`src/rtl/rf_write_arbiter_if.sv`:
```
// Bundle of writeback-source handshakes, claim port, hazard status and the
// register file write port shared by rf_write_arbiter and its users.
interface rf_write_arbiter_if #(
  parameter int DATA_W = 16,
  parameter int ADDR_W = 4,
  parameter int NREG   = 16
);
  logic              alu_valid;
  logic              alu_ready;
  logic [ADDR_W-1:0] alu_reg;
  logic [DATA_W-1:0] alu_data;
  logic              mem_valid;
  logic              mem_ready;
  logic [ADDR_W-1:0] mem_reg;
  logic [DATA_W-1:0] mem_data;
  logic              claim_valid;
  logic [ADDR_W-1:0] claim_reg;
  logic [NREG-1:0]   busy;
  logic              claim_err;
  logic              WriteReg;
  logic [ADDR_W-1:0] DstReg;
  logic [DATA_W-1:0] DstData;

  // Arbiter side
  modport slave (
    input  alu_valid, alu_reg, alu_data,
    input  mem_valid, mem_reg, mem_data,
    input  claim_valid, claim_reg,
    output alu_ready, mem_ready, busy, claim_err,
    output WriteReg, DstReg, DstData
  );

  // Producer / consumer side
  modport master (
    output alu_valid, alu_reg, alu_data,
    output mem_valid, mem_reg, mem_data,
    output claim_valid, claim_reg,
    input  alu_ready, mem_ready, busy, claim_err,
    input  WriteReg, DstReg, DstData
  );
endinterface

```
`src/rtl/rf_write_arbiter.sv`:
```
// rf_write_arbiter: shares the single register-file write port between the
// ALU writeback path and late-returning loads. Each source feeds a small
// FIFO; a round-robin arbiter pops one head per cycle into registered write
// port outputs. A 2-bit pending-write counter per register drives busy[].
// Optional feature macro: RF_ZERO_REG_EN (register 0 hardwired to zero).
module rf_write_arbiter #(
  parameter int DATA_W     = 16,
  parameter int ADDR_W     = 4,
  parameter int NREG       = 16,
  parameter int FIFO_DEPTH = 2
) (
  input logic              clk,
  input logic              rst,
  rf_write_arbiter_if.slave bus
);

`ifdef RF_ZERO_REG_EN
  localparam bit ZERO_REG = 1'b1;
`else
  localparam bit ZERO_REG = 1'b0;
`endif

  localparam int PTR_W = (FIFO_DEPTH > 1) ? $clog2(FIFO_DEPTH) : 1;
  localparam int CNT_W = PTR_W + 1;
  localparam int ENT_W = ADDR_W + DATA_W;

  // Source index 0 = ALU, 1 = memory loads
  logic [1:0]       w_in_valid;
  logic [ENT_W-1:0] w_in_entry [2];
  logic [ENT_W-1:0] w_head     [2];
  logic [1:0]       w_ready;
  logic [1:0]       w_nonempty;
  logic [1:0]       w_pop;

  assign w_in_valid    = {bus.mem_valid, bus.alu_valid};
  assign w_in_entry[0] = {bus.alu_reg, bus.alu_data};
  assign w_in_entry[1] = {bus.mem_reg, bus.mem_data};
  assign bus.alu_ready = w_ready[0];
  assign bus.mem_ready = w_ready[1];

  genvar gi;

  generate
    for (gi = 0; gi < 2; gi++) begin : fifo_g
      logic [ENT_W-1:0] r_mem [FIFO_DEPTH];
      logic [PTR_W-1:0] r_wr_ptr;
      logic [PTR_W-1:0] r_rd_ptr;
      logic [CNT_W-1:0] r_count;
      logic             w_push;

      // ready is purely "not full": a pop this cycle only frees the slot for
      // the next cycle, and ready is forced low while reset is asserted.
      assign w_ready[gi]    = !rst && (r_count != CNT_W'(FIFO_DEPTH));
      assign w_nonempty[gi] = (r_count != '0);
      assign w_push         = w_in_valid[gi] && w_ready[gi];
      assign w_head[gi]     = r_mem[r_rd_ptr];

      // Storage needs no reset: the count alone decides what is valid
      always_ff @(posedge clk) begin
        if (w_push) begin
          r_mem[r_wr_ptr] <= w_in_entry[gi];
        end
      end

      // Pointer and occupancy bookkeeping
      always_ff @(posedge clk) begin
        if (rst) begin
          r_wr_ptr <= '0;
          r_rd_ptr <= '0;
          r_count  <= '0;
        end else begin
          if (w_push) begin
            r_wr_ptr <= r_wr_ptr + 1'b1;
          end
          if (w_pop[gi]) begin
            r_rd_ptr <= r_rd_ptr + 1'b1;
          end
          case ({w_push, w_pop[gi]})
            2'b10:   r_count <= r_count + 1'b1;
            2'b01:   r_count <= r_count - 1'b1;
            default: r_count <= r_count;
          endcase
        end
      end
    end
  endgenerate

  // Round-robin pointer: 1 means the memory source won the last grant
  logic              r_last_mem;
  logic              w_grant_alu;
  logic              w_grant_mem;
  logic              w_issue;
  logic [ENT_W-1:0]  w_sel_entry;
  logic [ADDR_W-1:0] w_sel_reg;
  logic [DATA_W-1:0] w_sel_data;
  logic              r_write;
  logic [ADDR_W-1:0] r_dst_reg;
  logic [DATA_W-1:0] r_dst_data;

  assign w_grant_alu = w_nonempty[0] && (!w_nonempty[1] || r_last_mem);
  assign w_grant_mem = w_nonempty[1] && !w_grant_alu;
  assign w_pop       = {w_grant_mem, w_grant_alu};
  assign w_sel_entry = w_grant_mem ? w_head[1] : w_head[0];
  assign w_sel_reg   = w_sel_entry[ENT_W-1:DATA_W];
  assign w_sel_data  = w_sel_entry[DATA_W-1:0];
  // A granted slot aimed at the hardwired zero register is popped but not written
  assign w_issue     = (w_grant_alu || w_grant_mem) && !(ZERO_REG && (w_sel_reg == '0));

  // Grant bookkeeping and the registered write port; index/data hold when idle
  always_ff @(posedge clk) begin
    if (rst) begin
      r_last_mem <= 1'b1;
      r_write    <= 1'b0;
      r_dst_reg  <= '0;
      r_dst_data <= '0;
    end else begin
      if (w_grant_alu || w_grant_mem) begin
        r_last_mem <= w_grant_mem;
      end
      r_write <= w_issue;
      if (w_issue) begin
        r_dst_reg  <= w_sel_reg;
        r_dst_data <= w_sel_data;
      end
    end
  end

  assign bus.WriteReg = r_write;
  assign bus.DstReg   = r_dst_reg;
  assign bus.DstData  = r_dst_data;

  // Pending-write scoreboard
  logic [NREG-1:0] w_busy;
  logic [NREG-1:0] w_sat_claim;
  logic            r_claim_err;

  generate
    for (gi = 0; gi < NREG; gi++) begin : sb_g
      if (ZERO_REG && (gi == 0)) begin : zero_g
        assign w_busy[gi]      = 1'b0;
        assign w_sat_claim[gi] = 1'b0;
      end else begin : cnt_g
        logic [1:0] r_cnt;
        logic       w_inc;
        logic       w_dec;

        assign w_inc           = bus.claim_valid && (bus.claim_reg == ADDR_W'(gi));
        assign w_dec           = w_issue && (w_sel_reg == ADDR_W'(gi));
        assign w_sat_claim[gi] = w_inc && !w_dec && (r_cnt == 2'd3);
        assign w_busy[gi]      = (r_cnt != 2'd0);

        // Saturating counter; claim and write on the same register cancel
        always_ff @(posedge clk) begin
          if (rst) begin
            r_cnt <= 2'd0;
          end else if (w_inc && !w_dec) begin
            if (r_cnt != 2'd3) begin
              r_cnt <= r_cnt + 2'd1;
            end
          end else if (w_dec && !w_inc) begin
            if (r_cnt != 2'd0) begin
              r_cnt <= r_cnt - 2'd1;
            end
          end
        end
      end
    end
  endgenerate

  // Sticky error: any claim that hit a saturated counter
  always_ff @(posedge clk) begin
    if (rst) begin
      r_claim_err <= 1'b0;
    end else begin
      r_claim_err <= r_claim_err || (|w_sat_claim);
    end
  end

  assign bus.busy      = w_busy;
  assign bus.claim_err = r_claim_err;

endmodule

```
`src/flat_wrapper.sv`:
```
// flat-port wrapper written by rule: the top's interface ports become plain ports
module rf_write_arbiter_flat 
#(
  parameter int DATA_W     = 16,
  parameter int ADDR_W     = 4,
  parameter int NREG       = 16,
  parameter int FIFO_DEPTH = 2
)
  (clk, rst, bus_alu_valid, bus_alu_reg, bus_alu_data, bus_mem_valid, bus_mem_reg, bus_mem_data, bus_claim_valid, bus_claim_reg, bus_alu_ready, bus_mem_ready, bus_busy, bus_claim_err, bus_WriteReg, bus_DstReg, bus_DstData);
  rf_write_arbiter_if #(.DATA_W(DATA_W), .ADDR_W(ADDR_W), .NREG(NREG)) bus_i ();
  input logic clk;
  input logic rst;
  input wire logic [$bits(bus_i.alu_valid)-1:0] bus_alu_valid;
  input wire logic [$bits(bus_i.alu_reg)-1:0] bus_alu_reg;
  input wire logic [$bits(bus_i.alu_data)-1:0] bus_alu_data;
  input wire logic [$bits(bus_i.mem_valid)-1:0] bus_mem_valid;
  input wire logic [$bits(bus_i.mem_reg)-1:0] bus_mem_reg;
  input wire logic [$bits(bus_i.mem_data)-1:0] bus_mem_data;
  input wire logic [$bits(bus_i.claim_valid)-1:0] bus_claim_valid;
  input wire logic [$bits(bus_i.claim_reg)-1:0] bus_claim_reg;
  output wire logic [$bits(bus_i.alu_ready)-1:0] bus_alu_ready;
  output wire logic [$bits(bus_i.mem_ready)-1:0] bus_mem_ready;
  output wire logic [$bits(bus_i.busy)-1:0] bus_busy;
  output wire logic [$bits(bus_i.claim_err)-1:0] bus_claim_err;
  output wire logic [$bits(bus_i.WriteReg)-1:0] bus_WriteReg;
  output wire logic [$bits(bus_i.DstReg)-1:0] bus_DstReg;
  output wire logic [$bits(bus_i.DstData)-1:0] bus_DstData;
  assign bus_i.alu_valid = bus_alu_valid;
  assign bus_i.alu_reg = bus_alu_reg;
  assign bus_i.alu_data = bus_alu_data;
  assign bus_i.mem_valid = bus_mem_valid;
  assign bus_i.mem_reg = bus_mem_reg;
  assign bus_i.mem_data = bus_mem_data;
  assign bus_i.claim_valid = bus_claim_valid;
  assign bus_i.claim_reg = bus_claim_reg;
  assign bus_alu_ready = bus_i.alu_ready;
  assign bus_mem_ready = bus_i.mem_ready;
  assign bus_busy = bus_i.busy;
  assign bus_claim_err = bus_i.claim_err;
  assign bus_WriteReg = bus_i.WriteReg;
  assign bus_DstReg = bus_i.DstReg;
  assign bus_DstData = bus_i.DstData;
  rf_write_arbiter #(.DATA_W(DATA_W), .ADDR_W(ADDR_W), .NREG(NREG), .FIFO_DEPTH(FIFO_DEPTH)) u_core (.clk(clk), .rst(rst), .bus(bus_i));
endmodule
```
`config.mk`:
```
export PLATFORM = ihp-sg13g2
export DESIGN_NAME = rf_write_arbiter_flat
export DESIGN_NICKNAME = d
export VERILOG_FILES = /design/src/rtl/rf_write_arbiter_if.sv /design/src/rtl/rf_write_arbiter.sv /design/src/flat_wrapper.sv
export SDC_FILE = /design/constraint.sdc
export NUM_CORES = 1
export LEC_CHECK = 0
export ABC_AREA = 1
export BUFFER_PORTS_ARGS = -buffer_cell sg13g2_buf_2
export CORE_ASPECT_RATIO = 1.5
export CORE_UTILIZATION = 50
export DETAILED_ROUTE_END_ITERATION = 16
export GPL_ROUTABILITY_DRIVEN = 0
export PLACE_DENSITY = 0.83
export SYNTH_ARGS = -nofsm -noshare
export SYNTH_HDL_FRONTEND = slang
export SYNTH_SLANG_ARGS = --single-unit
```
`constraint.sdc`:
```
create_clock -name clk -period 1.5 [get_ports clk]
set_clock_uncertainty 0.15 [all_clocks]
set_input_delay 0.225 -clock clk [delete_from_list [all_inputs] [get_ports clk]]
set_output_delay 0.225 -clock clk [all_outputs]
set_load 0.02 [all_outputs]
```
`ihp-sg13g2_excerpts/config.mk`:
```
# Some lines of ihp-sg13g2/config.mk
# The design's config.mk overrides what is set with ?=.
export DONT_USE_CELLS += \
sg13g2_lgcp_1 \
sg13g2_sighold \
sg13g2_slgcp_1 \
sg13g2_dfrbp_2
export IO_PLACER_V ?= Metal2
export IO_PLACER_H ?= Metal3
export MIN_ROUTING_LAYER    ?= Metal2
export MAX_ROUTING_LAYER    ?= Metal5
```
`ihp-sg13g2_excerpts/tech.lef`:
```
# Some lines of ihp-sg13g2/lef/sg13g2_tech.lef
LAYER Metal2
  TYPE ROUTING ;
  DIRECTION VERTICAL ;
  PITCH 0.48 ;
  WIDTH 0.20 ;
END Metal2
LAYER Metal3
  TYPE ROUTING ;
  DIRECTION HORIZONTAL ;
  PITCH 0.42 ;
  WIDTH 0.20 ;
END Metal3
LAYER Metal4
  TYPE ROUTING ;
  DIRECTION VERTICAL ;
  PITCH 0.48 ;
  WIDTH 0.20 ;
END Metal4
LAYER Metal5
  TYPE ROUTING ;
  DIRECTION HORIZONTAL ;
  PITCH 0.42 ;
  WIDTH 0.20 ;
END Metal5
# Some lines of ihp-sg13g2/lef/sg13g2_stdcell.lef
SITE CoreSite
  CLASS CORE ;
  SIZE 0.48 BY 3.78 ;
END CoreSite
```
`ihp-sg13g2_excerpts/setRC.tcl`:
```
# Some lines of ihp-sg13g2/setRC.tcl
# kohm/um and pF/um, for estimates until the routed wires are extracted.
set_layer_rc -layer Metal2 -resistance 2.53519E-03 -capacitance 1.69121E-04
set_layer_rc -layer Metal3 -resistance 1.54329E-03 -capacitance 1.82832E-04
set_layer_rc -layer Metal4 -resistance 6.31424E-04 -capacitance 1.66454E-04
set_layer_rc -layer Metal5 -resistance 6.84051E-04 -capacitance 8.57431E-05
set_wire_rc -signal -resistance 2.07259E-03 -capacitance 1.73072E-04
set_wire_rc -clock -resistance 2.48603E-03 -capacitance 1.44812E-04
```
`ihp-sg13g2_excerpts/cells.lib`:
```
/* Excerpt of the cell library that the flow read, with its values unchanged. Cells: for some kinds
   of gate, the type with the most total area after synthesis of the first run. Some cells of the
   worst setup path after layout of the first run are included. Some of that path's arcs have their
   delay table, with only the index points near the path's slews and loads. Other cells, attributes
   and tables are omitted. */
/* ihp-sg13g2/lib/sg13g2_stdcell_typ_1p20V_25C.lib */
library (sg13g2_stdcell_typ_1p20V_25C) {
  delay_model : table_lookup;
  capacitive_load_unit (1,pf);
  leakage_power_unit : "1pW";
  time_unit : "1ns";
  voltage_unit : "1V";
  nom_temperature : 25;
  nom_voltage : 1.2;
  operating_conditions (sg13g2_stdcell_typ_1p20V_25C) {
    process : 1;
    temperature : 25;
    voltage : 1.2;
  }
  lu_table_template (TIMING_DELAY_7x7ds1) {
    variable_1 : input_net_transition;
    variable_2 : total_output_net_capacitance;
  }
  cell (sg13g2_a21oi_1) {
    area : 9.072;
    cell_leakage_power : 114.477;
    pin (Y) {
      direction : "output";
      function : "!((A1*A2)+B1)";
    }
    pin (A1) {
      direction : "input";
      capacitance : 0.00301392;
    }
    pin (A2) {
      direction : "input";
      capacitance : 0.00304949;
    }
    pin (B1) {
      direction : "input";
      capacitance : 0.00287829;
    }
  }
  cell (sg13g2_buf_1) {
    area : 7.2576;
    pin (X) {
      direction : "output";
      function : "A";
      timing () {
        related_pin : "A";
        timing_sense : positive_unate;
        timing_type : combinational;
        cell_rise (TIMING_DELAY_7x7ds1) {
          index_1 ("0.0966, 0.174, 0.3294");
          index_2 ("0.001, 0.0234");
          values ( \
            "0.0829743, 0.149228", \
            "0.103788, 0.170779", \
            "0.132908, 0.202704" \
          );
        }
      }
    }
    pin (A) {
      direction : "input";
      capacitance : 0.00226339;
    }
  }
  cell (sg13g2_dfrbpq_1) {
    area : 48.9888;
    cell_leakage_power : 510.516;
    pin (Q) {
      direction : "output";
      function : "IQ";
    }
    pin (CLK) {
      direction : "input";
      capacitance : 0.00276968;
    }
    pin (D) {
      direction : "input";
      capacitance : 0.00141962;
    }
    pin (RESET_B) {
      direction : "input";
      capacitance : 0.00508666;
    }
    ff (IQ,IQN) {
      clear : "RESET_B'";
      clocked_on : "CLK";
      next_state : "D";
    }
  }
  cell (sg13g2_nand2_1) {
    area : 7.2576;
    cell_leakage_power : 81.2456;
    pin (Y) {
      direction : "output";
      function : "!(A*B)";
    }
    pin (A) {
      direction : "input";
      capacitance : 0.00288593;
    }
    pin (B) {
      direction : "input";
      capacitance : 0.00297812;
    }
  }
  cell (sg13g2_nand3_1) {
    area : 9.072;
    pin (Y) {
      direction : "output";
      function : "!(A*B*C)";
      timing () {
        related_pin : "A";
        timing_sense : negative_unate;
        timing_type : combinational;
        cell_fall (TIMING_DELAY_7x7ds1) {
          index_1 ("0.0186, 0.0966");
          index_2 ("0.001, 0.0234");
          values ( \
            "0.0439296, 0.180243", \
            "0.0694206, 0.217081" \
          );
        }
      }
    }
    pin (A) {
      direction : "input";
      capacitance : 0.00287977;
    }
    pin (B) {
      direction : "input";
      capacitance : 0.00300949;
    }
    pin (C) {
      direction : "input";
      capacitance : 0.00297917;
    }
  }
  cell (sg13g2_nor2_1) {
    area : 7.2576;
    cell_leakage_power : 82.9235;
    pin (Y) {
      direction : "output";
      function : "!(A+B)";
    }
    pin (A) {
      direction : "input";
      capacitance : 0.00304068;
    }
    pin (B) {
      direction : "input";
      capacitance : 0.00291906;
    }
  }
  cell (sg13g2_nor2_2) {
    area : 10.8864;
    pin (Y) {
      direction : "output";
      function : "!(A+B)";
      timing () {
        related_pin : "B";
        timing_sense : negative_unate;
        timing_type : combinational;
        cell_rise (TIMING_DELAY_7x7ds1) {
          index_1 ("0.0966, 0.174");
          index_2 ("0.0234, 0.039");
          values ( \
            "0.133242, 0.179925", \
            "0.161613, 0.212425" \
          );
        }
      }
    }
    pin (A) {
      direction : "input";
      capacitance : 0.00580332;
    }
    pin (B) {
      direction : "input";
      capacitance : 0.00560432;
    }
  }
  cell (sg13g2_o21ai_1) {
    area : 9.072;
    cell_leakage_power : 126.64;
    pin (Y) {
      direction : "output";
      function : "!((A1+A2)*B1)";
      timing () {
        related_pin : "A2";
        timing_sense : negative_unate;
        timing_type : combinational;
        cell_fall (TIMING_DELAY_7x7ds1) {
          index_1 ("0.0186, 0.0966");
          index_2 ("0.001, 0.0234");
          values ( \
            "0.0393224, 0.133673", \
            "0.0625656, 0.168741" \
          );
        }
      }
    }
    pin (A1) {
      direction : "input";
      capacitance : 0.00337155;
    }
    pin (A2) {
      direction : "input";
      capacitance : 0.0033406;
    }
    pin (B1) {
      direction : "input";
      capacitance : 0.00320963;
    }
  }
}
```
# --- After elaboration in Yosys (flattened, before gate mapping) ---
# Memories as Yosys holds them, arrays and structs flattened. A register that Yosys moved wholly into a read port is not among the register bits.
# Cells that the tools add are included.
word_totals:
  register_bits: 63
  ram_bits: 80
  in_bits: 49
  out_inout_bits: 40
  wordCells: 423
  n_memories: 2
memory_table:
  columns: ["memory", "depth", "width", "rd", "rd_ports_with_merged_regs", "write_ports", "line_no", "rtl"]
  rows:
  - ["u_core.fifo_g[0].r_mem", 2, 20, 1, 1, 1, "rf_write_arbiter.sv:45", "logic [ENT_W-1:0] r_mem [FIFO_DEPTH];"]
  - ["u_core.fifo_g[1].r_mem", 2, 20, 1, 1, 1, "rf_write_arbiter.sv:45", null]
classes:
  add_sub_neg: 40
  eq_ne: 84
  mux: 75
  reduce_logical: 195
op_table:
  columns: ["operator", "count"]
  rows:
  - ["$mux W2", 64]
  - ["$reduce_bool A2 Y1", 52]
  - ["$logic_and A1 B1 Y1", 86]
  - ["$ne A2 B2 Y1 const B", 34]
  - ["$eq A4 B4 Y1 const B", 16]
  - ["$reduce_and A3 Y1", 16]
  - ["$add A2 B1 Y2 const B", 18]
  - ["$eq A2 B2 Y1 const B", 18]
  - ["$sub A2 B1 Y2 const B", 18]
  - ["$logic_not A1 Y1", 35]
  - ["$eq A4 B3 Y1 const B", 8]
  - ["$mux W20", 1]
  - ["$eq A4 B2 Y1 const B", 4]
  - ["$reduce_or A16 Y1", 1]
  - ["$eq A4 B1 Y1 const B", 2]
  - ["$logic_not A4 Y1", 2]
  - ["$mux W1", 8]
  - ["$pmux W2 S2", 2]
  - ["$add A1 B1 Y1 const B", 4]
  - ["$eq A2 B1 Y1 const B", 2]
  - ["$logic_or A1 B1 Y1", 3]

# --- Logic depth before layout (Yosys ltp) ---
# Gate-level depths: netlist of the first run.
logic_depth:
  depth_word: 14
  ltp_mapped: 15
  ltp_nobuf: 14

# --- Least setup slack after synthesis of the first run ---
# OpenSTA, ideal clock, no wires.
synth_path:
  path_type: "reg2reg"
  start: "reg u_core.fifo_g[1].r_count[0]"
  end: "reg u_core.r_claim_err, in the netlist u_core.bus.claim_err"
  setup_time_ns: 0.118
  arrival_time_ns: 1.266
  t_required_ns: 1.232
  setup_slack_ns: -0.034
  stages_incl_launch_ff: 16
  n_path_buf: 2
  period_less_slack_ns: 1.534
  cell_sequence: "dfrbpq_1 > nor2_2 > inv_2 > o21ai_1 > buf_8 > buf_16 > nand2_2 > nand3_1 > nor2_2 > nand2_2 > nand3_1 > nand2_2 > nor2_2 > nand3_1 > nor2_1 > nor2b_1"
synth_via:
  elab_chain_cells: 14
  elab_cells_between_ends: 90
  cone_classes: "eq/ne (15); mux (1); reduce/logical (74)"
synth_rtl:
  columns: ["element", "line_no", "rtl"]
  rows:
  - ["start, declared", "rf_write_arbiter.sv:48", "logic [CNT_W-1:0] r_count;"]
  - ["start signal, assigned", "rf_write_arbiter.sv:79", "2'b10: r_count <= r_count + 1'b1;"]
  - ["start signal, assigned", "rf_write_arbiter.sv:80", "2'b01: r_count <= r_count - 1'b1;"]
  - ["start signal, assigned", "rf_write_arbiter.sv:81", "default: r_count <= r_count;"]
  - ["$reduce_bool A2 Y1 (*)", "rf_write_arbiter.sv:54", "assign w_nonempty[gi] = (r_count != '0);"]
  - ["$logic_not A1 Y1", "rf_write_arbiter.sv:100", "assign w_grant_alu = w_nonempty[0] && (!w_nonempty[1] || r_last_mem);"]
  - ["$logic_or A1 B1 Y1", "rf_write_arbiter.sv:100", null]
  - ["$logic_and A1 B1 Y1", "rf_write_arbiter.sv:100", null]
  - ["$logic_not A1 Y1", "rf_write_arbiter.sv:101", "assign w_grant_mem = w_nonempty[1] && !w_grant_alu;"]
  - ["$logic_and A1 B1 Y1", "rf_write_arbiter.sv:101", null]
  - ["$mux W20", "rf_write_arbiter.sv:103", "assign w_sel_entry = w_grant_mem ? w_head[1] : w_head[0];"]
  - ["$eq A4 B1 Y1, or another cell as far along", "rf_write_arbiter.sv:148", "assign w_dec = w_issue && (w_sel_reg == ADDR_W'(gi));"]
  - ["$logic_and A1 B1 Y1", "rf_write_arbiter.sv:148", null]
  - ["$logic_not A1 Y1", "rf_write_arbiter.sv:149", "assign w_sat_claim[gi] = w_inc && !w_dec && (r_cnt == 2'd3);"]
  - ["$logic_and A1 B1 Y1 (2 in a row)", "rf_write_arbiter.sv:149", null]
  - ["$reduce_or A16 Y1 (*)", "rf_write_arbiter.sv:175", "r_claim_err <= r_claim_err || (|w_sat_claim);"]
  - ["$logic_or A1 B1 Y1 (*)", "rf_write_arbiter.sv:175", null]
  - ["end signal, assigned", "rf_write_arbiter.sv:175", null]
  - ["end, declared", "rf_write_arbiter.sv:135", "logic r_claim_err;"]
# Every way passes the cells marked *; elsewhere a longest branch is shown, timed or not.
# A chain may end at the register's enable or synchronous reset.

# --- Worst setup path in the final report of the first run ---
layout_path:
  start: "reg u_core.fifo_g[0].r_count[0]"
  end: "reg u_core.r_claim_err, in the netlist u_core.bus.claim_err"
layout_via:
  elab_chain_cells: 12
  elab_cells_between_ends: 88
  cone_classes: "eq/ne (15); mux (1); reduce/logical (72)"
layout_rtl:
  columns: ["element", "line_no"]
  rows:
  - ["start, declared", "rf_write_arbiter.sv:48"]
  - ["start signal, assigned", "rf_write_arbiter.sv:79"]
  - ["start signal, assigned", "rf_write_arbiter.sv:80"]
  - ["start signal, assigned", "rf_write_arbiter.sv:81"]
  - ["$reduce_bool A2 Y1 (*)", "rf_write_arbiter.sv:54"]
  - ["$logic_and A1 B1 Y1 (*)", "rf_write_arbiter.sv:100"]
  - ["$logic_not A1 Y1", "rf_write_arbiter.sv:101"]
  - ["$logic_and A1 B1 Y1", "rf_write_arbiter.sv:101"]
  - ["$mux W20", "rf_write_arbiter.sv:103"]
  - ["$eq A4 B1 Y1, or another cell as far along", "rf_write_arbiter.sv:148"]
  - ["$logic_and A1 B1 Y1", "rf_write_arbiter.sv:148"]
  - ["$logic_not A1 Y1", "rf_write_arbiter.sv:149"]
  - ["$logic_and A1 B1 Y1 (2 in a row)", "rf_write_arbiter.sv:149"]
  - ["$reduce_or A16 Y1 (*)", "rf_write_arbiter.sv:175"]
  - ["$logic_or A1 B1 Y1 (*)", "rf_write_arbiter.sv:175"]
# Marks and branches as above.

# --- Use of the excerpt's cells after synthesis of the first run ---
synth_cell_usage:
  columns: ["cell_type", "count", "total_area_um2"]
  rows:
  - ["dfrbpq_1", 145, 7103.4]
  - ["o21ai_1", 128, 1161.2]
  - ["nand2_1", 154, 1117.7]
  - ["a21oi_1", 83, 753.0]
  - ["nor2_1", 87, 631.4]
  - ["nand3_1", 35, 317.5]
  - ["buf_1", 33, 239.5]
  - ["nor2_2", 10, 108.9]
  - ["other types (21)", 239, 2046.3]
  - ["total", 914, 13478.9]

# --- Cell delays on the worst setup path of the routed design of the first run ---
# With extracted wires. A load is pins plus wire; the timer also models wire resistance, so a delay can differ from the table's value at that load.
layout_path_start:
  path_type: "reg2reg"
  launch_clock_arrival_ns: 0.3604
layout_arcs:
  columns: ["cell_type", "pins", "edge_in_out", "input_wire_delay_ns", "in_slew_ns", "load_cap_pF", "arc_delay_ns"]
  rows:
  - ["dfrbpq_2", "CLK -> Q", "rise -> rise", 0.0000, 0.0249, 0.0131, 0.1894]
  - ["nor2_2", "A -> Y", "rise -> fall", 0.0002, 0.0402, 0.0179, 0.0544]
  - ["o21ai_1", "A2 -> Y", "fall -> rise", 0.0002, 0.0411, 0.0091, 0.1245]
  - ["buf_4", "A -> X", "rise -> rise", 0.0001, 0.1224, 0.0459, 0.1597]
  - ["o21ai_1", "A2 -> Y", "rise -> fall", 0.0006, 0.0632, 0.0181, 0.1299]
  - ["nor2_2", "B -> Y", "fall -> rise", 0.0001, 0.1365, 0.0278, 0.1612]
  - ["buf_1", "A -> X", "rise -> rise", 0.0005, 0.1410, 0.0099, 0.1214]
  - ["nand2_2", "B -> Y", "rise -> fall", 0.0002, 0.0520, 0.0077, 0.0591]
  - ["nand3b_1", "B -> Y", "fall -> rise", 0.0000, 0.0390, 0.0152, 0.0796]
  - ["nand2_2", "A -> Y", "rise -> fall", 0.0002, 0.0815, 0.0070, 0.0600]
  - ["nor2_2", "A -> Y", "fall -> rise", 0.0000, 0.0433, 0.0058, 0.0616]
  - ["nand3_1", "A -> Y", "rise -> fall", 0.0001, 0.0486, 0.0151, 0.1422]
  - ["nor2_1", "A -> Y", "fall -> rise", 0.0004, 0.1455, 0.0038, 0.0921]
  - ["nor2b_1", "A -> Y", "rise -> fall", 0.0000, 0.0624, 0.0018, 0.0360]
layout_path_end:
  arrival_time_ns: 1.8344
  t_required_ns: 1.5997
  setup_slack_ns: -0.2346

==> flow_metrics.py, run 1 <==
metrics = {
    "sta": {
        "min_period_over_period_pct": 115.6,
        "worstMarginPinSlew_ps": 234.0,
        "setup_slack_ps": -234.6,
        "relSlewSlack_pct": 90.67,
        "max_freq_ghz": 0.5765,
        "slew_violations": 0,
        "hold_viol_final": 0,
        "drv_fanout": 1,
        "rsz0062_at_grt": "true",
        "min_period_ps": 1735,
        "finalSetupViolCount": 32,
    },
    "critical_path": {
        "crit_required_ps": 1600,
        "cpPeakStageDelay_ps": 190,
        "crit_end": "u_core.bus.claim_err",
        "crit_start": "u_core.fifo_g[0].r_count[0]",
        "r2r_end": "u_core.bus.claim_err",
        "cp-end-kind": "flip-flop",
        "crit_fanout": 8,
        "worstSetupPathType": "reg -> reg",
        "crit_chain": "nor2_2 > o21ai_1 > buf_4 > o21ai_1 > nor2_2 > buf_1 > nand2_2 > nand3b_1 > nand2_2 > nor2_2 > nand3_1 > nor2_1 > nor2b_1",
        "ff2ff_setup_slack_ps": -230,
        "start_kind": "flip-flop",
        "cpMaxStageDelayCell": "dfrbpq_2",
        "cpMostUsedCell": "nor2_2",
        "critPathArrivalTime_ps": 1830,
        "regToRegStartpoint": "u_core.fifo_g[0].r_count[0]",
        "rr_worst_depth": 13,
    },
    "grt": {
        "grt_pass1_vias": 7209,
        "grt_overflow": 0,
        "grt.total_usage_pct": 10.47,
        "grt_antenna_before_repair": 0,
        "grt_pass1_wl_um": 47400,
        "grt_max_degree": 17,
    },
    "job": {
        "drv_cap": 0,
    },
    "drt": {
        "drc_errors": 0,
        "vias_per_cell": 5.396,
        "ant_nets": 0,
        "dr.pass1.iters": 5,
        "wl_metal3_um": 10940,
        "highest_layer": "Metal5",
        "routed_wl_um": 31320,
        "dr_wl_metal4_um": 2370,
        "vias": 7565,
        "wirelength_metal2_um": 17940,
        "wire_per_inst_um": 22.34,
        "drtIter0Drc": 572,
    },
    "clocking": {
        "numClockSinks": 145,
        "cts_buffer_depth": 3,
        "clockRootBuffer": "buf_8",
        "cts_tree": "done",
        "clkSlewWorstSetupHoldPaths_ps": 30,
        "cts_buffers": 49,
        "htreeDepth": 5,
        "worstSkewPairLatency_ps": 370,
    },
    "yosys": {
        "syn_inst": 914,
        "ys_seq_elements": 145,
        "ys_types": 29,
        "ys_warn_count": 1,
        "avgSynthCellArea_um2": 14.75,
        "synth_top_area_share_pct": 52.70,
        "yosys-top-cells-area": "dfrbpq_1 53%, o21ai_1 8.6%, nand2_1 8.3%",
        "yosysSeqAreaShare_pct": 52.70,
        "syn_area_mm2": 0.01348,
        "yosysTopAreaCell": "dfrbpq_1",
    },
    "floorplan": {
        "row_count": 52,
        "die_w_um": 169.1,
        "ios": 89,
        "floorplan.die_area_mm2": 0.03991,
        "taps": 0,
        "coreArea_mm2": 0.02623,
        "start_util_pct": 51.39,
        "fp.dieH_um": 236.1,
    },
    "placed_design": {
        "place_ws_ps": -176.8,
        "post_dp_cell_area_mm2": 0.01618,
        "portBuffers": 88,
        "hpwl_um": 21330,
    },
    "pwr": {
        "ir_worst_vdd_mv": 27.18,
        "combPwrFrac_pct": 31.2,
        "clkPwrFrac_pct": 26.4,
        "p_leak_nw": 604.2,
        "p_per_area_mw_per_mm2": 917.1,
        "switchingPower_w": 0.004955,
        "switching_share_pct": 28.31,
        "p_int_w": 0.01255,
        "power_w": 0.01750,
        "seqPwrFrac_pct": 42.4,
    },
    "final_layout": {
        "nets": 1438,
        "diodes": 0,
        "final_util_pct": 72.76,
        "syn_to_final_growth_pct": 41.58,
        "final_area_mm2": 0.01908,
        "drive_gt1_share_pct": 19.26,
    },
    "hold_path": {
        "hold_class": "in -> reg",
        "hold-path-cell-count": 5,
    },
    "status": {
        "status": "complete, but fails checks",
        "violations": "fanout limit, setup timing",
    },
}
-- per-stage QoR --
stage / instances / hold slack, ps / setup TNS (ps)
after floorplan: 1058 / 113.3 / 0
after global placement: 1255 / 124.2 / -527.5
after detailed placement: 1255 / 129.6 / -1699
after CTS: 1391 / 26.50 / -1132
after global routing: 1402 / 27.47 / -5520
final: 1402 / 39.24 / -2411
-- layer usage --
layer   vias to the layer above  GRT usage [%]
Metal5                        -              0
Metal4                        6         0.6733
Metal3                      301          12.96
Metal2                     3374          30.39
Metal1                     3884              -
-- flip-flops by register name, summed over array words and instances, names as in the netlist, named ones only --
register	flops
u_core.bus.DstReg	4
u_core.bus.WriteReg	1
u_core.bus.claim_err	1
u_core.sb_g.cnt_g.r_cnt	32
u_core.fifo_g.r_count	4
u_core.fifo_g.r_wr_ptr	2
u_core.fifo_g.r_rd_ptr	2
u_core.bus.DstData	16
u_core.fifo_g.r_mem	80
u_core.r_last_mem	1
-- critical path, delay by kind of cell (launching register included) --
| family | cells | cell delay, ps |
|---|---|---|
| AND/OR/NAND/NOR | 9 | 740 |
| flip-flops | 1 | 190 |
| AO/OA/AOI/OAI | 2 | 250 |
| buffers and inverters | 2 | 280 |
-- logic make-up after synthesis --
logic type	count (synthesis)	synth area share (%)
multiplexers	13	1.750
AND/OR/NAND/NOR	378	22.72
AO/OA/AOI/OAI	223	15.28
flip-flops	145	52.70
XOR/XNOR	3	0.3231
buffers and inverters	151	7.175
other	1	0.05384
-- worst min path at each step --
| stage | startpoint | endpoint | slack [ps] |
|---|---|---|---|
| 6_report | bus_mem_valid | u_core.fifo_g[1].r_wr_ptr | 40 |
| 5_1_grt | bus_mem_valid | u_core.fifo_g[1].r_wr_ptr | 30 |
| 4_1_cts | bus_mem_valid | u_core.fifo_g[1].r_wr_ptr | 30 |
| 3_5_place_dp | u_core.fifo_g[1].r_rd_ptr | u_core.fifo_g[1].r_rd_ptr | 130 |
| 3_3_place_gp | u_core.fifo_g[0].r_rd_ptr | u_core.fifo_g[0].r_rd_ptr | 120 |
| 2_1_floorplan | u_core.fifo_g[1].r_rd_ptr | flip-flop | 110 |
-- cell usage in the layout (no fill, tap or decap), drive strengths merged --
cell type and count:
nand2 170, dlygate4sd3 41, buf 326, xnor2 1
inv 128, nand3b 2, a21oi 84, a221oi 3
nand2b 41, and2 4, nor4 3, mux2 13
nor3 11, nor2 97, nand4 2, a22oi 8
nor2b 13, nand3 35, o21ai 128, tiehi 145
dfrbpq 145, xor2 2
-- Yosys cell counts --
master and n:
a21oi_1 83, a21oi_2 1, a221oi_1 3, a22oi_1 8
and2_1 4, buf_1 33, buf_16 1, buf_2 2
buf_8 2, dfrbpq_1 145, inv_1 112, inv_2 1
mux2_1 13, nand2_1 154, nand2_2 16, nand2b_1 41
nand3_1 35, nand3b_1 2, nand4_1 2, nor2_1 87
nor2_2 10, nor2b_1 11, nor2b_2 2, nor3_1 11
nor4_1 3, o21ai_1 128, tiehi 1, xnor2_1 1
xor2_1 2
-- repair_timing --
action	CTS	global route
setup buffers	31	19
endpoints found under the hold margin	81	0
gates resized for setup	28	54
hold buffers	41	0
endpoints found under the setup margin	34	45
pin swaps	30	28
-- power groups by stage --
stage                     sequential [W]  clock [W]  combinational (W)
after floorplan                  0.00737          0            0.00293
after global placement           0.00739          0            0.00426
after detailed placement         0.00743          0            0.00438
after CTS                        0.00740    0.00463            0.00493
after global routing             0.00751    0.00483            0.00596
final                            0.00743    0.00462            0.00546
-- cell type report --
cell class / count / area, um^2
Sequential cell: 145 / 7114
Multi-Input combinational cell: 617 / 5587
Timing Repair Buffer: 318 / 3103
Fill cell: 1116 / 7145
Tie cell: 145 / 1052
Clock buffer: 49 / 1504
Clock inverter: 15 / 81.65
Inverter: 113 / 642.3
Note: power is estimated with default switching activity, not from simulation.
==> inputs of run 2 (changes only) <==
--- a/config.mk
+++ b/config.mk
@@ -12,6 +12,7 @@
 export DETAILED_ROUTE_END_ITERATION = 16
 export GPL_ROUTABILITY_DRIVEN = 0
 export PLACE_DENSITY = 0.83
+export SETUP_SLACK_MARGIN = 0.05
 export SYNTH_ARGS = -nofsm -noshare
 export SYNTH_HDL_FRONTEND = slang
 export SYNTH_SLANG_ARGS = --single-unit
==> flow_metrics.py, run 2 (synthesis gave the netlist of run 1 again) <==
metrics = {
    "floorplan": {
        "ios": 89,
        "fp.dieH_um": 236.1,
        "row_count": 52,
        "start_util_pct": 51.39,
        "die_w_um": 169.1,
        "coreArea_mm2": 0.02623,
        "taps": 0,
        "floorplan.die_area_mm2": 0.03991,
    },
    "drt": {
        "vias": 7949,
        "drc_errors": 0,
        "vias_per_cell": 5.650,
        "drtIter0Drc": 572,
        "ant_nets": 0,
        "routed_wl_um": 33120,
        "dr.pass1.iters": 5,
        "wire_per_inst_um": 23.54,
    },
    "final_layout": {
        "layout_common_cells": "146 x buf_2, 145 x tiehi, 141 x nand2_1, 141 x dfrbpq_1, 128 x o21ai_1",
        "largest_reg_flops": 80,
        "syn_to_final_growth_pct": 42.25,
        "diodes": 0,
        "regMostFlops": "u_core.fifo_g.r_mem",
        "nets": 1443,
        "regArea_mm2": 0.007111,
        "multi_input_area_mm2": 0.005585,
        "fill_cells": 1113,
        "final_area_mm2": 0.01917,
        "layout_commonest_cell": "buf_2",
        "drive_gt1_share_pct": 21.04,
    },
    "sta": {
        "whs_ps": 23.33,
        "worstMarginPinSlew_ps": 239.5,
        "hold_viol_final": 0,
        "setup_slack_ps": -240.0,
        "finalSetupViolCount": 35,
        "drv_fanout": 1,
        "slew_violations": 0,
        "min_period_ps": 1740,
        "min_period_over_period_pct": 116.0,
        "rsz0062_at_grt": "true",
        "max_freq_ghz": 0.5747,
        "relSlewSlack_pct": 90.45,
        "fin_tns_setup_ps": -4745,
    },
    "clocking": {
        "clockRootBuffer": "buf_8",
        "clkSlewWorstSetupHoldPaths_ps": 30,
        "cts_buffer_depth": 3,
        "cts_buffers": 49,
        "numClockSinks": 145,
        "cts_tree": "done",
        "htreeDepth": 5,
        "worstSkewPairLatency_ps": 370,
    },
    "job": {
        "drv_cap": 0,
    },
    "grt": {
        "grt_antenna_before_repair": 0,
        "grt.total_usage_pct": 10.82,
        "grt_overflow": 0,
        "grt_pass1_vias": 7435,
        "grt_max_degree": 17,
        "grt_pass1_wl_um": 49260,
    },
    "pwr": {
        "p_per_area_mw_per_mm2": 929.8,
        "p_leak_nw": 597.6,
        "ir_worst_vdd_mv": 40.55,
    },
    "status": {
        "violations": "fanout limit, setup timing",
        "status": "complete, but fails checks",
    },
    "placed_design": {
        "portBuffers": 88,
        "post_dp_cell_area_mm2": 0.01615,
        "hpwl_um": 21920,
    },
    "critical_path": {
        "start_kind": "flip-flop",
        "cp-end-kind": "flip-flop",
        "ff2ff_setup_slack_ps": -240,
        "crit_required_ps": 1590,
        "critPathArrivalTime_ps": 1830,
        "worstSetupPathType": "reg -> reg",
        "crit_fanout": 5,
    },
    "hold_path": {
        "hold_class": "in -> reg",
    },
}
==> run 2: path summary, 6_finish.rpt <==
check                                                    from                             to  depth (start not counted)
worst min-delay path                            bus_alu_valid      u_core.fifo_g[0].r_wr_ptr                          5
worst max-delay path              u_core.fifo_g[0].r_count[1]  u_core.sb_g[8].cnt_g.r_cnt[0]                         10
worst max register to register    u_core.fifo_g[0].r_count[1]  u_core.sb_g[8].cnt_g.r_cnt[0]                         10
worst min register to register  u_core.fifo_g[1].r_mem[0][18]  u_core.fifo_g[1].r_mem[0][18]                          2
==> run 2: critical path: stages, from the launching register on <==
cell	delay, ps
dfrbpq_1	190
nor2_2	40
o21ai_1	180
buf_2	180
o21ai_1	150
nor2_2	170
buf_2	120
nand3_1	100
o21ai_1	160
nand2b_1	110
a21oi_1	60
==> run 2: repair_timing <==
| action | in CTS | in global routing |
|---|---|---|
| setup buffers | 30 | 25 |
| pin swaps | 28 | 46 |
| endpoints found under the hold margin | 81 | 0 |
| hold buffers | 41 | 0 |
| gates resized for setup | 50 | 71 |
| setup endpoints to repair | 42 | 92 |
==> run 2: cell type report <==
cell class,count,share of cell area (%)
multi-input cells,617,29.13
tie cells,145,5.488
repair buffers,323,16.70
flip-flops and latches,145,37.08
clock inverters,15,0.4258
clock buffers,49,7.844
inverters,113,3.331
==> run 2: stage by stage <==
stage	total power, W	setup WS, ps	instances	utilization [%]
2_1_floorplan	0.01030	4.778	1058	-
3_3_place_gp	0.01163	-84.65	1258	61.58
3_5_place_dp	0.01181	-143.5	1258	61.58
4_1_cts	0.01706	-95.42	1393	71.69
5_1_grt	0.01860	-347.9	1407	73.10
6_report	0.01783	-240.0	1407	73.10
==> run 2: power by group <==
| part | switching (W) | internal [W] |
|---|---|---|
| Clock | 0.00142 | 0.00319 |
| Combinational | 0.00317 | 0.00260 |
| Sequential | 0.000494 | 0.00695 |
| Total | 0.00509 | 0.0127 |
==> run 2: per-layer routing <==
layer	wire (um)	vias up	track usage, %
Metal1	-	3898	-
Metal2	18430	3588	31.14
Metal3	11510	459	13.56
Metal4	3148	4	0.7646
Metal5	28	-	0
